`config.mk`:
```
export PLATFORM = asap7
export DESIGN_NAME = fetch_sequencer
export DESIGN_NICKNAME = d
export VERILOG_FILES = /design/src/rtl/fetch_sequencer.sv
export SDC_FILE = /design/constraint.sdc
export NUM_CORES = 1
export LEC_CHECK = 0
export ABC_AREA = 1
export BUFFER_PORTS_ARGS = -buffer_cell BUFx4_ASAP7_75t_R
export CELL_PAD_IN_SITES_DETAIL_PLACEMENT = 1
export CELL_PAD_IN_SITES_GLOBAL_PLACEMENT = 1
export CORE_ASPECT_RATIO = 0.75
export CORE_MARGIN = 0.75
export CORE_UTILIZATION = 43
export CORNER = BC
export DETAILED_ROUTE_END_ITERATION = 6
export PLACE_DENSITY = 0.9
export SETUP_SLACK_MARGIN = 30.0
export SLEW_MARGIN = 20
export SYNTH_ARGS = -nofsm -noshare
export SYNTH_HDL_FRONTEND = slang
export SYNTH_SLANG_ARGS = --single-unit
```
`constraint.sdc`:
```
# times in ps, capacitances in fF
create_clock -name clk -period 260 [get_ports clk]
set_clock_uncertainty 20 [all_clocks]
set_input_delay 13 -clock clk [delete_from_list [all_inputs] [get_ports clk]]
set_output_delay 13 -clock clk [all_outputs]
set_load 1 [all_outputs]
```
`src/rtl/fetch_sequencer.sv`:
```
`default_nettype none
// ============================================================================
// Module   : fetch_sequencer
// Brief    : PC owner and instruction fetch controller with a registered
//            valid/ready output stage, redirect, halt/resume and fault.
//            Optional feature macro: FETCH_BOUNDS_CHECK_EN (PC range check).
// Revision : 1.0 - initial release
// ============================================================================
module fetch_sequencer #(
    parameter logic [31:0] START_ADDRESS = 32'h00001000,
    parameter int          MEM_WORDS     = 32
) (
    input  logic        clk,
    input  logic        rst_n,
    output logic [31:0] imem_addr,
    input  logic [31:0] imem_data,
    input  logic        redirect_valid,
    input  logic [31:0] redirect_target,
    input  logic        halt_req,
    input  logic        resume,
    output logic        instr_valid,
    input  logic        instr_ready,
    output logic [31:0] instr_out,
    output logic [31:0] instr_pc,
    output logic        fault,
    output logic [31:0] fault_pc
);

    localparam logic [1:0] c_boot  = 2'd0;
    localparam logic [1:0] c_run   = 2'd1;
    localparam logic [1:0] c_halt  = 2'd2;
    localparam logic [1:0] c_fault = 2'd3;

    logic [1:0]  r_state;
    logic [31:0] r_pc;
    logic        r_instr_valid;
    logic [31:0] r_instr_out;
    logic [31:0] r_instr_pc;
    logic        r_fault;
    logic [31:0] r_fault_pc;

    logic        w_load;
    logic        w_misaligned;
    logic        w_bound_fault;
    logic [1:0]  w_redirect_state;

    assign w_load       = !r_instr_valid || instr_ready;
    assign w_misaligned = (redirect_target[1:0] != 2'b00);

`ifdef FETCH_BOUNDS_CHECK_EN
    localparam logic [31:0] c_fetch_limit = START_ADDRESS + 32'(4 * MEM_WORDS);
    assign w_bound_fault = (r_pc < START_ADDRESS) || (r_pc >= c_fetch_limit);
`else
    assign w_bound_fault = 1'b0;
`endif

    // State reached after an aligned redirect; halt/resume still apply.
    always_comb begin
        w_redirect_state = c_run;
        case (r_state)
            c_run:   w_redirect_state = halt_req ? c_halt : c_run;
            c_halt:  w_redirect_state = (resume && !halt_req) ? c_run : c_halt;
            default: w_redirect_state = c_run;
        endcase
    end

    always_ff @(posedge clk or negedge rst_n) begin
        if (!rst_n) begin
            r_state       <= c_boot;
            r_pc          <= START_ADDRESS;
            r_instr_valid <= 1'b0;
            r_instr_out   <= 32'd0;
            r_instr_pc    <= 32'd0;
            r_fault       <= 1'b0;
            r_fault_pc    <= 32'd0;
        end else if (r_state != c_fault && redirect_valid) begin
            // Held fetch is discarded regardless of whether it was accepted.
            r_instr_valid <= 1'b0;
            if (w_misaligned) begin
                r_state    <= c_fault;
                r_fault    <= 1'b1;
                r_fault_pc <= redirect_target;
            end else begin
                r_pc    <= redirect_target;
                r_state <= w_redirect_state;
            end
        end else begin
            case (r_state)
                c_boot: begin
                    r_state <= c_run;
                end
                c_run: begin
                    if (halt_req) begin
                        r_state <= c_halt;
                        if (instr_ready) begin
                            r_instr_valid <= 1'b0;
                        end
                    end else if (w_load) begin
                        if (w_bound_fault) begin
                            r_state       <= c_fault;
                            r_fault       <= 1'b1;
                            r_fault_pc    <= r_pc;
                            r_instr_valid <= 1'b0;
                        end else begin
                            r_instr_out   <= imem_data;
                            r_instr_pc    <= r_pc;
                            r_instr_valid <= 1'b1;
                            r_pc          <= r_pc + 32'd4;
                        end
                    end
                end
                c_halt: begin
                    if (instr_ready) begin
                        r_instr_valid <= 1'b0;
                    end
                    if (resume && !halt_req) begin
                        r_state <= c_run;
                    end
                end
                default: begin
                    r_instr_valid <= 1'b0;
                end
            endcase
        end
    end

    assign imem_addr   = r_pc;
    assign instr_valid = r_instr_valid;
    assign instr_out   = r_instr_out;
    assign instr_pc    = r_instr_pc;
    assign fault       = r_fault;
    assign fault_pc    = r_fault_pc;

endmodule
`default_nettype wire

```
# Yosys cells after proc, flatten, opt, wreduce, memory -nomap -nowiden
# Index checks and enable logic that the tools add are counted.
[op_classes] n_addsub=1 eq_ne=9 mux=22 bitwise=2 n_reduce_logical=15
[ops] op="$mux W32" n=7
[ops] op="$add A32 B3 Y32 const B" n=1
[ops] op="$mux W2" n=6
[ops] op="$reduce_and A4 Y1" n=2
[ops] op="$mux W1" n=6
[ops] op="$ne A2 B2 Y1 const B" n=3
[ops] op="$ne A3 B3 Y1 const B" n=2
[ops] op="$pmux W2 S3" n=1
[ops] op="$reduce_bool A2 Y1" n=3
[ops] op="$ne A4 B4 Y1 const B" n=1
[ops] op="$pmux W2 S2" n=1
[ops] op="$reduce_and A2 Y1" n=2
[ops] op="$reduce_bool A4 Y1" n=1
[ops] op="$pmux W1 S3" n=1
[ops] op="$reduce_and A3 Y1" n=1
[ops] op="$eq A2 B1 Y1 const B" n=1
[ops] op="$eq A2 B2 Y1 const B" n=1
[ops] op="$logic_and A1 B1 Y1" n=2
[ops] op="$logic_not A1 Y1" n=2
[ops] op="$logic_not A2 Y1" n=1
[ops] op="$ne A2 B1 Y1 const B" n=1
[ops] op="$not A1 Y1" n=2
[ops] op="$logic_or A1 B1 Y1" n=1
[word_totals] regBits=132 input_bits=70 output_inout_bits=130 elab_cells=56

# Logic depth before layout (Yosys ltp)
# Gate-level depths: netlist of run 1.
[logic_depth] ltp_word=6 mapped_depth=10

# Least setup slack after synthesis of run 1
# No wires, ideal clock.
[synth_path] path_kind="register to register" from="register r_state[0]" to="register r_pc[23], in the netlist imem_addr[23]" t_arrival_ps=201.4 path_slack_ps=23.5 stages_incl_launch_ff=11 synth_period_minus_slack_ps=236.5 cell_sequence="DFFASRHQNx1 -> NOR2x2 -> NOR2x1 -> INVx2 -> NOR2x2 -> AOI21x1 -> NAND2x2 -> INVx3 -> BUFx6f -> NAND2x1 -> OAI21x1"
[synth_via] elab_chain_cells=4 elab_cells_between_ends=9
[synth_lines] item="from (decl)" line_no="34" text="logic [1:0] r_state;"
[synth_lines] item="from (signal assigned)" line_no="69" text="r_state <= c_boot;"
[synth_lines] item="from (signal assigned)" line_no="80" text="r_state <= c_fault;"
[synth_lines] item="from (signal assigned)" line_no="85" text="r_state <= w_redirect_state;"
[synth_lines] item="$ne A2 B2 Y1" line_no="76" text="end else if (r_state != c_fault && redirect_valid) begin"
[synth_lines] item="$logic_and A1 B1 Y1" line_no="76"
[synth_lines] item="$ne A2 B2 Y1 (no source line) (tied with other cells)"
[synth_lines] item="$reduce_and A4 Y1 (no source line)"
[synth_lines] item="to (signal assigned)" line_no="84" text="r_pc <= redirect_target;"
[synth_lines] item="to (signal assigned)" line_no="108" text="r_pc <= r_pc + 32'd4;"
[synth_lines] item="to (decl)" line_no="35" text="logic [31:0] r_pc;"
# Several ways; a longest one is shown, not always the timed one.
# A chain may end at the register's enable or synchronous reset.

# Final worst setup path of run 1
[layout_path] from="register r_pc[3], in the netlist imem_addr[3]" to="register r_pc[30], in the netlist imem_addr[30]"
[layout_via] elab_chain_cells=5
[layout_lines] item="$add A32 B3 Y32" line_no="108"
[layout_lines] item="$mux W32" line_no="98" text="end else if (w_load) begin"
[layout_lines] item="$mux W32" line_no="93" text="if (halt_req) begin"
[layout_lines] item="$mux W32" line_no="88" text="case (r_state)"
[layout_lines] item="$mux W32" line_no="76"
# Every way passes these cells. The select of a mux whose other input is x is not followed.

==> results of run 1 <==
registers in the layout (all words and copies together) (netlist names):
signal       flops
instr_out       32
fault_pc        32
instr_valid      1
imem_addr       32
instr_pc        32
fault            1
r_state          2
worst min-delay path by stage:
stage	slack, ps	from	end
2_1_floorplan	-33	rst_n	imem_addr[12]
3_3_place_gp	13	imem_data[4]	instr_out[4]
3_5_place_dp	14	imem_data[29]	instr_out[29]
4_1_cts	-28	imem_data[10]	instr_out[10]
5_1_grt	1	redirect_target[0]	fault_pc[0]
6_report	1	redirect_target[0]	fault_pc[0]
what timing repair did:
| action | in CTS | in global routing |
|---|---|---|
| endpoints found under the setup margin | 96 | 99 |
| hold endpoints to repair | 191 | 32 |
| pin swaps | 1 | 9 |
| gates cloned | 1 | 7 |
| setup buffers | 6 | 24 |
| resized for setup | 8 | 47 |
| hold buffers | 252 | 86 |
synth_stat cells (all sizes together):
cell type	number	share of area
DFFASRHQN	132	0.48
BUF	34	0.025
OAI21	36	0.040
NAND2	97	0.082
OA21	12	0.012
XOR2	5	0.0077
NAND3	3	0.0046
OR2	28	0.023
NOR2	158	0.13
AOI21	24	0.027
INV	147	0.062
AO21	106	0.089
AO32	2	0.0022
TIEHI	1	0.00042
NOR3	1	0.0015
AND3	5	0.0042
XNOR2	1	0.0015
AND2	9	0.0075
metal layers:
layer | vias to the layer above | wire length [um]
M6 | 0 | 0
M7 | - | 0
M1 | 3711 | -
M4 | 158 | 640
M2 | 6201 | 1440
M3 | 1194 | 2520
M5 | 0 | 145
per-stage QoR:
stage / hold WS, ps / util / setup WS [ps] / cells / total power [mW]
finish: 1.27 / 0.710 / 24.5 / 1621 / 5.32
global placement: 13.4 / 0.560 / 28.8 / 1213 / 3.88
CTS: -28.2 / 0.664 / 30.5 / 1504 / 4.91
global route: 1.22 / 0.710 / 22.4 / 1621 / 5.43
detailed placement: 13.5 / 0.560 / 23.6 / 1213 / 3.93
floorplan: -32.8 / - / 30.6 / 932 / 3.05
critical path: stages, from the launching register on:
cell	delay [ps]
DFFASRHQNx1	55
NOR2x2	19
NAND2x2	21
NOR2x1	19
NAND2x2	24
NOR2x1	19
INVx1	13
AOI21x1	12
OAI21x1	13
power breakdown:
part	switching (mW)	total, mW	internal [mW]
Clock	0.359	0.860	0.500
Combinational	1.36	2.81	1.46
Sequential	0.388	1.65	1.26
cell usage in the layout, fill, tap and decap left out, drive strengths merged:
| master | instances |
|---|---|
| AND2 | 9 |
| AND3 | 5 |
| AO21 | 106 |
| AO32 | 2 |
| AOI21 | 24 |
| BUF | 613 |
| DFFASRHQN | 132 |
| INV | 159 |
| NAND2 | 97 |
| NAND3 | 3 |
| NOR2 | 158 |
| NOR3 | 1 |
| OA21 | 12 |
| OAI21 | 36 |
| OR2 | 28 |
| TIEHI | 132 |
| XNOR2 | 1 |
| XOR2 | 5 |
cell type report:
cell class / instances / share of cell area
inverters: 147 / 0.0390
clock inverters: 9 / 0.00466
flip-flops and latches: 132 / 0.296
multi-input cells: 487 / 0.276
well taps: 98 / 0.0169
tie cells: 132 / 0.0342
repair inverters: 3 / 0.00224
repair buffers: 590 / 0.304
clock buffers: 23 / 0.0266
cells by family after synthesis:
logic type	share of synthesized area
and+or+nand+nor	0.256
buffers and inverters	0.0872
AOI/OAI and AO/OA	0.169
DFF	0.478
xor gates and xnor gates	0.00919
other	0.000418
==> results_dict.tcl, run 1 <==
set metrics [dict create \
    dieHeight_um 15.0 \
    grtUsagem2 0.333 \
    critPathArrivalTime_ps 263 \
    die_area_sq_um 293 \
    drive_gt1_frac 0.463 \
    status "complete, no violations" \
    drv_slew 0 \
    setup_violations 0 \
    grt_max_degree 64 \
    fillCellCount 2007 \
    tns_ps 0 \
    area_growth_pct 61.4 \
    numPortBuffers 199 \
    h-tree-depth 4 \
    worst-r2r-setup-slack_ps 24 \
    min_period_ps 236 \
    grt_pass1_wl_mm 5.60 \
    wl_mm 4.75 \
    dr.pass1.iters 4 \
    path_max_fanout 6 \
    power.leakage_nw 90.7 \
    synth_area_sq_um 105 \
    routed_via_density 6.95 \
    crit_end "imem_addr[30]" \
    grt.m4_usage 0.0478 \
    postLayoutCellArea_sq_um 169 \
    vias 11300 \
    synth_area_per_cell_sq_um 0.131 \
    r2r.worst_path.cells 8 \
    yosysUniqueCellTypes 24 \
    numCtsBuffers 17 \
    cts_tree "done" \
    timing.rr.end "imem_addr[30]" \
    required_ps 288 \
    cts_max_path_buffers 2 \
    ys_seq_elements 132 \
    wl_per_cell_um 2.93 \
    grt_pass1_vias 9548 \
    busiest_layer "M3" \
    max_slew_margin 0.377 \
    ir_drop_v 0.00804 \
    fin_crit_sh 0.906 \
    clk_pin_slew_worst_paths_ps 15 \
    core.rowCount 49 \
    coreArea_sq_um 238 \
    clk_latency_ps 65 \
    rsz0062_at_grt "true" \
    cts.sinks 132 \
    m3_usage 0.336 \
    dpl-instance-area_sq_um 133 \
    drtIter0Drc 229 \
    ioPinCount 200 \
    gp_congestion 0.573 \
    post-dp-hpwl_mm 2.01 \
    ys_warn_count 1 \
    dieWidth_um 19.5 \
    drc_errors 0 \
    hold_viol 0 \
    maxCapViolations 0 \
    fmax_ghz 4.25 \
    tightest_slew_ps 199 \
    antenna_cells 0 \
    netlist_instances 801 \
    ant_nets 0 \
    root_buffer "BUFx4" \
    hold_path.class "in2reg" \
    startpoint "imem_addr[3]" \
    power_density_mw_per_mm2 31500 \
    nets 1580 \
    r2r-start "imem_addr[3]" \
    multi_input_area_sq_um 46.6 \
    cp-start-kind "flop" \
    track_usage 0.155 \
    start_util 0.440 \
    seq_area_frac_synth 0.478 \
    hold_path_depth 6 \
    seqCellArea_sq_um 50.0 \
    path_class "reg2reg" \
    end_kind "flop" \
    grt_remaining_overflow 0 \
]
No activity file was read; power rests on OpenSTA's default activity.
==> inputs of run 2 (changes only) <==
--- a/config.mk
+++ b/config.mk
@@ -7,9 +7,9 @@
 export LEC_CHECK = 0
 export ABC_AREA = 1
 export BUFFER_PORTS_ARGS = -buffer_cell BUFx4_ASAP7_75t_R
-export CELL_PAD_IN_SITES_DETAIL_PLACEMENT = 1
+export CELL_PAD_IN_SITES_DETAIL_PLACEMENT = 0
 export CELL_PAD_IN_SITES_GLOBAL_PLACEMENT = 1
-export CORE_ASPECT_RATIO = 0.75
+export CORE_ASPECT_RATIO = 1.75
 export CORE_MARGIN = 0.75
 export CORE_UTILIZATION = 43
 export CORNER = BC
==> run 2 against run 1 <==
Clock-buffer cell count shrank 1. Via count shrank 16%. Critical path depth is the same. Non-clock buffer count shrank 15. Worst hold slack gained 2.0 ps. Combinational power shrank 8.9%. Setup slack gained 3.8 ps. Core utilization shrank 1.9 points. Fmax grew 1.6%. Sequential cell count is the same. Wire length shrank 40%.
==> results_dict.tcl, run 2 (synthesis results as in run 1) <==
set metrics [dict create \
    crit_end "fault_pc[5]" \
    track_usage 0.115 \
    crit_slowest_cell "DFFASRHQNx1" \
    vias 9471 \
    grt.m4_usage 0.0331 \
    cp_cell_sequence "NOR2x2, NOR2x2, INVx2, NOR2x2, BUFx8, NOR2x1, AO21x1, BUFx2" \
    rsz0062_at_grt "true" \
    die_area_sq_um 294 \
    grt_pass1_vias 8773 \
    cts_max_path_buffers 2 \
    max_slew_margin 0.260 \
    pre_cts_ws_ps 7.93 \
    cts.sinks 132 \
    r2r.worst_path.cells 8 \
    drc_errors 0 \
    dieWidth_um 13.3 \
    clk_pin_slew_worst_paths_ps 12 \
    dieHeight_um 22.1 \
    fillCellCount 1139 \
    busiest_layer "M3" \
    r2r-start "r_state[1]" \
    cts_tree "done" \
    power.leakage_nw 86.2 \
    routed_via_density 5.71 \
    drive_gt1_frac 0.448 \
    m3_usage 0.260 \
    root_buffer "BUFx4" \
    critPathArrivalTime_ps 260 \
    ioPinCount 200 \
    h-tree-depth 4 \
    end_kind "flop" \
    total_power_mw 4.98 \
    ant_nets 0 \
    numCtsBuffers 17 \
    crit_path_frequent_cell "NOR2x2" \
    gp_congestion 0.596 \
    fmax_ghz 4.32 \
    startpoint "r_state[1]" \
    maxCapViolations 0 \
    drtIter0Drc 124 \
    coreArea_sq_um 242 \
    tightest_slew_ps 237 \
    ir_drop_v 0.00820 \
    clk_latency_ps 64 \
    path_max_fanout 63 \
    fin_crit_sh 0.891 \
    max_stage_delay_ps 52 \
    grtUsagem2 0.230 \
    most-common-layout-cells "BUFx2 (345), BUFx4 (200), NOR2x1 (154)" \
    hold_path.class "in2async" \
    path_class "reg2reg" \
    grt_remaining_overflow 0 \
    wl_per_cell_um 1.72 \
    nets 1563 \
    stdcell_count 1658 \
    required_ps 288 \
    status "complete, no violations" \
    tns_ps 0 \
    hold_viol 0 \
    timing.rr.end "fault_pc[5]" \
    min_period_ps 232 \
    wl_mm 2.85 \
    antenna_cells 0 \
    drv_slew 0 \
    power_density_mw_per_mm2 29800 \
    worst-r2r-setup-slack_ps 28 \
    numPortBuffers 199 \
    cp-start-kind "flop" \
    grt_max_degree 66 \
    grt_pass1_wl_mm 4.29 \
    setup_slack_ps 28.3 \
    postLayoutCellArea_sq_um 167 \
    setup_violations 0 \
    post-dp-hpwl_mm 1.79 \
    start_util 0.433 \
    layout_commonest_cell "BUFx2" \
    core.rowCount 76 \
    dp_cells 1268 \
    area_growth_pct 59.5 \
    dr.pass1.iters 4 \
    dpl-instance-area_sq_um 135 \
]
run 2: cell count changes in the layout (fill, tap and decap cells not counted), sizes merged:
| cell | before | now |
|---|---|---|
| BUF | 613 | 597 |
| INV | 159 | 158 |
run 2: cell type report:
cell class	count	area, sq um	share of cell area
Clock inverter	10	0.831	0.00498
Inverter	147	6.52	0.0390
Timing Repair Buffer	575	49.2	0.294
Timing Repair inverter	1	0.0583	0.000349
Tap cell	152	4.43	0.0265
Sequential cell	132	50.0	0.300
Tie cell	132	5.77	0.0346
Clock buffer	22	4.37	0.0262
Multi-Input combinational cell	487	45.8	0.274
run 2: worst min-delay path by stage:
stage,startpoint,slack (ps),to
2_1_floorplan,rst_n,-33,imem_addr[12]
5_1_grt,rst_n,1,fault_pc[24]
4_1_cts,imem_data[14],-31,instr_out[14]
3_3_place_gp,imem_data[3],13,instr_out[3]
6_report,rst_n,3,imem_addr[14]
3_5_place_dp,imem_data[28],13,instr_out[28]
run 2: power breakdown:
| group | internal (mW) | leakage (nW) | total, mW | switching (mW) |
|---|---|---|---|---|
| registers | 1.26 | 15.1 | 1.60 | 0.335 |
| clock network | 0.494 | 4.77 | 0.825 | 0.331 |
| logic | 1.42 | 66.3 | 2.56 | 1.14 |
| total | 3.17 | 86.2 | 4.98 | 1.81 |
run 2: worst max-delay path, delay by kind of cell (launching register included):
| kind | cells | cell delay (ps) |
|---|---|---|
| and+or+nand+nor | 4 | 52 |
| buffers and inverters | 3 | 52 |
| DFF | 1 | 52 |
| AOI/OAI and AO/OA | 1 | 14 |
run 2: through the flow:
| step | hold WS [ps] | util |
|---|---|---|
| finish | 3.26 | 0.691 |
| global route | 1.46 | 0.691 |
| CTS | -30.8 | 0.662 |
| detailed placement | 13.5 | 0.558 |
| global placement | 13.4 | 0.558 |
| floorplan | -32.8 | - |
run 2: layer usage:
metal | wire (um) | vias up
M4 | 252 | 111
M5 | 103 | 0
M2 | 933 | 5096
M6 | 0 | 0
M7 | 0 | -
M3 | 1560 | 587
M1 | - | 3677
run 2: timing repair:
| item | 4_1_cts | 5_1_grt |
|---|---|---|
| endpoints found under the hold margin | 173 | 27 |
| cloned | 0 | 2 |
| endpoints found under the setup margin | 107 | 44 |
| pin swaps | 0 | 3 |
| gates resized for setup | 6 | 9 |
| setup buffers | 4 | 8 |
| hold buffers | 264 | 80 |
==> inputs of run 3 (changes only) <==
--- a/config.mk
+++ b/config.mk
@@ -5,16 +5,16 @@
 export SDC_FILE = /design/constraint.sdc
 export NUM_CORES = 1
 export LEC_CHECK = 0
-export ABC_AREA = 1
+export ABC_AREA = 0
 export BUFFER_PORTS_ARGS = -buffer_cell BUFx4_ASAP7_75t_R
 export CELL_PAD_IN_SITES_DETAIL_PLACEMENT = 0
 export CELL_PAD_IN_SITES_GLOBAL_PLACEMENT = 1
 export CORE_ASPECT_RATIO = 1.75
 export CORE_MARGIN = 0.75
-export CORE_UTILIZATION = 43
+export CORE_UTILIZATION = 42
 export CORNER = BC
 export DETAILED_ROUTE_END_ITERATION = 6
-export PLACE_DENSITY = 0.9
+export PLACE_DENSITY = 0.89
 export SETUP_SLACK_MARGIN = 30.0
 export SLEW_MARGIN = 20
 export SYNTH_ARGS = -nofsm -noshare
==> run 3 against run 2 <==
Cell area decreased by 3.9%. Clock-buffer cell count increased by 7. Core utilization increased by 2.3 points. Sequential power decreased by 6%. Non-clock buffer count increased by 26. Critical endpoint is now imem_addr[31]. Largest cell class is now non-clock buffers.
==> results_dict.tcl, run 3 <==
set metrics [dict create \
    routed_via_density 5.98 \
    grt_pass1_vias 8186 \
    dieHeight_um 21.5 \
    min_period_ps 231 \
    cts_tree "done" \
    drive_gt1_frac 0.547 \
    antenna_cells 0 \
    power.leakage_nw 95.7 \
    root_buffer "BUFx4" \
    critPathArrivalTime_ps 266 \
    path_class "reg2reg" \
    cts.sinks 132 \
    netlist_instances 682 \
    synth_most_common_cell "INVx1" \
    switchingPower_mw 1.32 \
    yosysUniqueCellTypes 27 \
    synth_area_leader_cell "DFFASRHQNx1" \
    ir_drop_v 0.00712 \
    yosys-top-cells-area "DFFASRHQNx1 (52%), OA21x2 (9.4%), NAND2x1 (6.5%), INVx1 (6.3%), AO21x1 (5.5%)" \
    switching_share 0.304 \
    h-tree-depth 4 \
    yosys.area.top_type_share 0.523 \
    setup_violations 0 \
    clk_pin_slew_worst_paths_ps 11 \
    die_area_sq_um 277 \
    drt-m2-wl_um 884 \
    end_kind "flop" \
    fin_crit_sh 0.888 \
    status "complete, no violations" \
    dieWidth_um 12.9 \
    crit_slowest_cell "DFFASRHQNx1" \
    core.rowCount 73 \
    drv_slew 0 \
    drtIter0Drc 141 \
    numPortBuffers 199 \
    stdcell_count 1554 \
    synth_area_per_cell_sq_um 0.140 \
    synthFlopType "DFFASRHQNx1" \
    area_growth_pct 67.9 \
    cp_cell_sequence "OR4x1, OR3x2, OR3x1, OR5x1, OA211x2" \
    hold_path.class "in2async" \
    total_power_mw 4.35 \
    cts_max_path_buffers 2 \
    required_ps 295 \
    start_util 0.426 \
    ant_nets 0 \
    utilization 0.715 \
    wl_mm 2.80 \
    coreArea_sq_um 225 \
    clkPwrFrac 0.195 \
    numCtsBuffers 17 \
    vias 9292 \
    track_usage 0.114 \
    nets 1467 \
    most-common-layout-cells "BUFx2 (347), BUFx4 (203), INVx1 (137)" \
    worst-r2r-setup-slack_ps 29 \
    rsz0062_at_grt "true" \
    ys_warn_count 1 \
    grt_pass1_wl_mm 3.99 \
    grt_remaining_overflow 0 \
    power_frac_seq 0.344 \
    clk_latency_ps 62 \
    gp_congestion 0.584 \
    ioPinCount 200 \
    wl_per_cell_um 1.80 \
    cp-start-kind "flop" \
    dp_cells 1153 \
    grt_max_degree 58 \
    p_int_mw 3.02 \
    post-dp-hpwl_mm 1.67 \
    power_density_mw_per_mm2 27100 \
    drc_errors 0 \
    tns_ps 0 \
    tightest_slew_ps 225 \
    m4RoutedLength_um 256 \
    hold_viol 0 \
    synth_common_cells "INVx1 (138), DFFASRHQNx1 (132), OA21x2 (88)" \
    m3_wirelength_mm 1.55 \
    async_flop_share 1.00 \
    path_max_fanout 8 \
    layout_commonest_cell "BUFx2" \
    seq_area_frac_synth 0.523 \
    max_stage_delay_ps 52 \
    maxCapViolations 0 \
    ys_seq_elements 132 \
    p_comb_frac 0.461 \
    synth_area_sq_um 95.6 \
    fmax_ghz 4.33 \
    dr.pass1.iters 4 \
    max_slew_margin 0.297 \
]
run 3: cells by family after synthesis:
group,after synthesis,synth area share
other,1,0.000457
DFF,132,0.523
buffers and inverters,175,0.0921
and+or+nand+nor,172,0.163
adders and majority gates,1,0.00137
AOI/OAI and AO/OA,201,0.220
run 3: power by group through the flow:
stage                     clock, mW  sequential (mW)  combinational (mW)
after CTS                     0.854             1.49                1.91
after detailed placement          0             1.51                1.74
after global routing          0.877             1.52                2.08
final                         0.846             1.50                2.00
after global placement            0             1.50                1.74
after floorplan                   0             1.49               0.960
run 3: metrics by stage:
step / hold slack [ps] / setup WS [ps] / cell area (sq um)
2_1_floorplan: -32.8 / 22.3 / 101
6_report: 2.08 / 29.0 / 161
5_1_grt: 0.524 / 25.8 / 161
3_5_place_dp: 9.23 / 23.2 / 127
3_3_place_gp: 8.55 / 25.0 / 127
4_1_cts: -28.6 / 28.1 / 150
run 3: layer usage:
layer	global-route usage	vias up	share of wire
M7	0	-	0
M6	0	0	0
M5	0.0393	0	0.037
M4	0.0325	139	0.091
M3	0.257	622	0.55
M2	0.225	5030	0.32
M1	-	3501	-
run 3: final timing paths:
path,startpoint,endpoint,depth (start not counted)
max in group asynchronous,rst_n,imem_addr[12],5
setup reg to reg,imem_addr[11],imem_addr[31],5
min in group clk,resume,r_state[0],7
setup / recovery,imem_addr[11],imem_addr[31],5
hold reg to reg,fault,fault,1
hold / removal,rst_n,instr_pc[1],6
run 3: what timing repair did:
action                     in CTS  in global routing
hold endpoints to repair      169                 37
setup endpoints to repair      45                 75
gates cloned                    0                  9
setup buffers                   3                 17
gates resized for setup        10                 16
pin swaps                       1                  7
hold buffers                  239                103
run 3: worst max-delay path, delay by kind of cell, from the launching register on:
family	cells	cell delay, ps
and+or+nand+nor	4	126
AOI/OAI and AO/OA	1	26
DFF	1	52
run 3: final cells by class:
type	count	area, sq um
Clock buffer	29	5.28
Clock inverter	1	0.0875
Fill cell	1081	64.1
Inverter	138	6.05
Multi-Input combinational cell	375	36.9
Sequential cell	132	50.0
Tap cell	146	4.26
Tie cell	132	5.77
Timing Repair Buffer	601	52.1
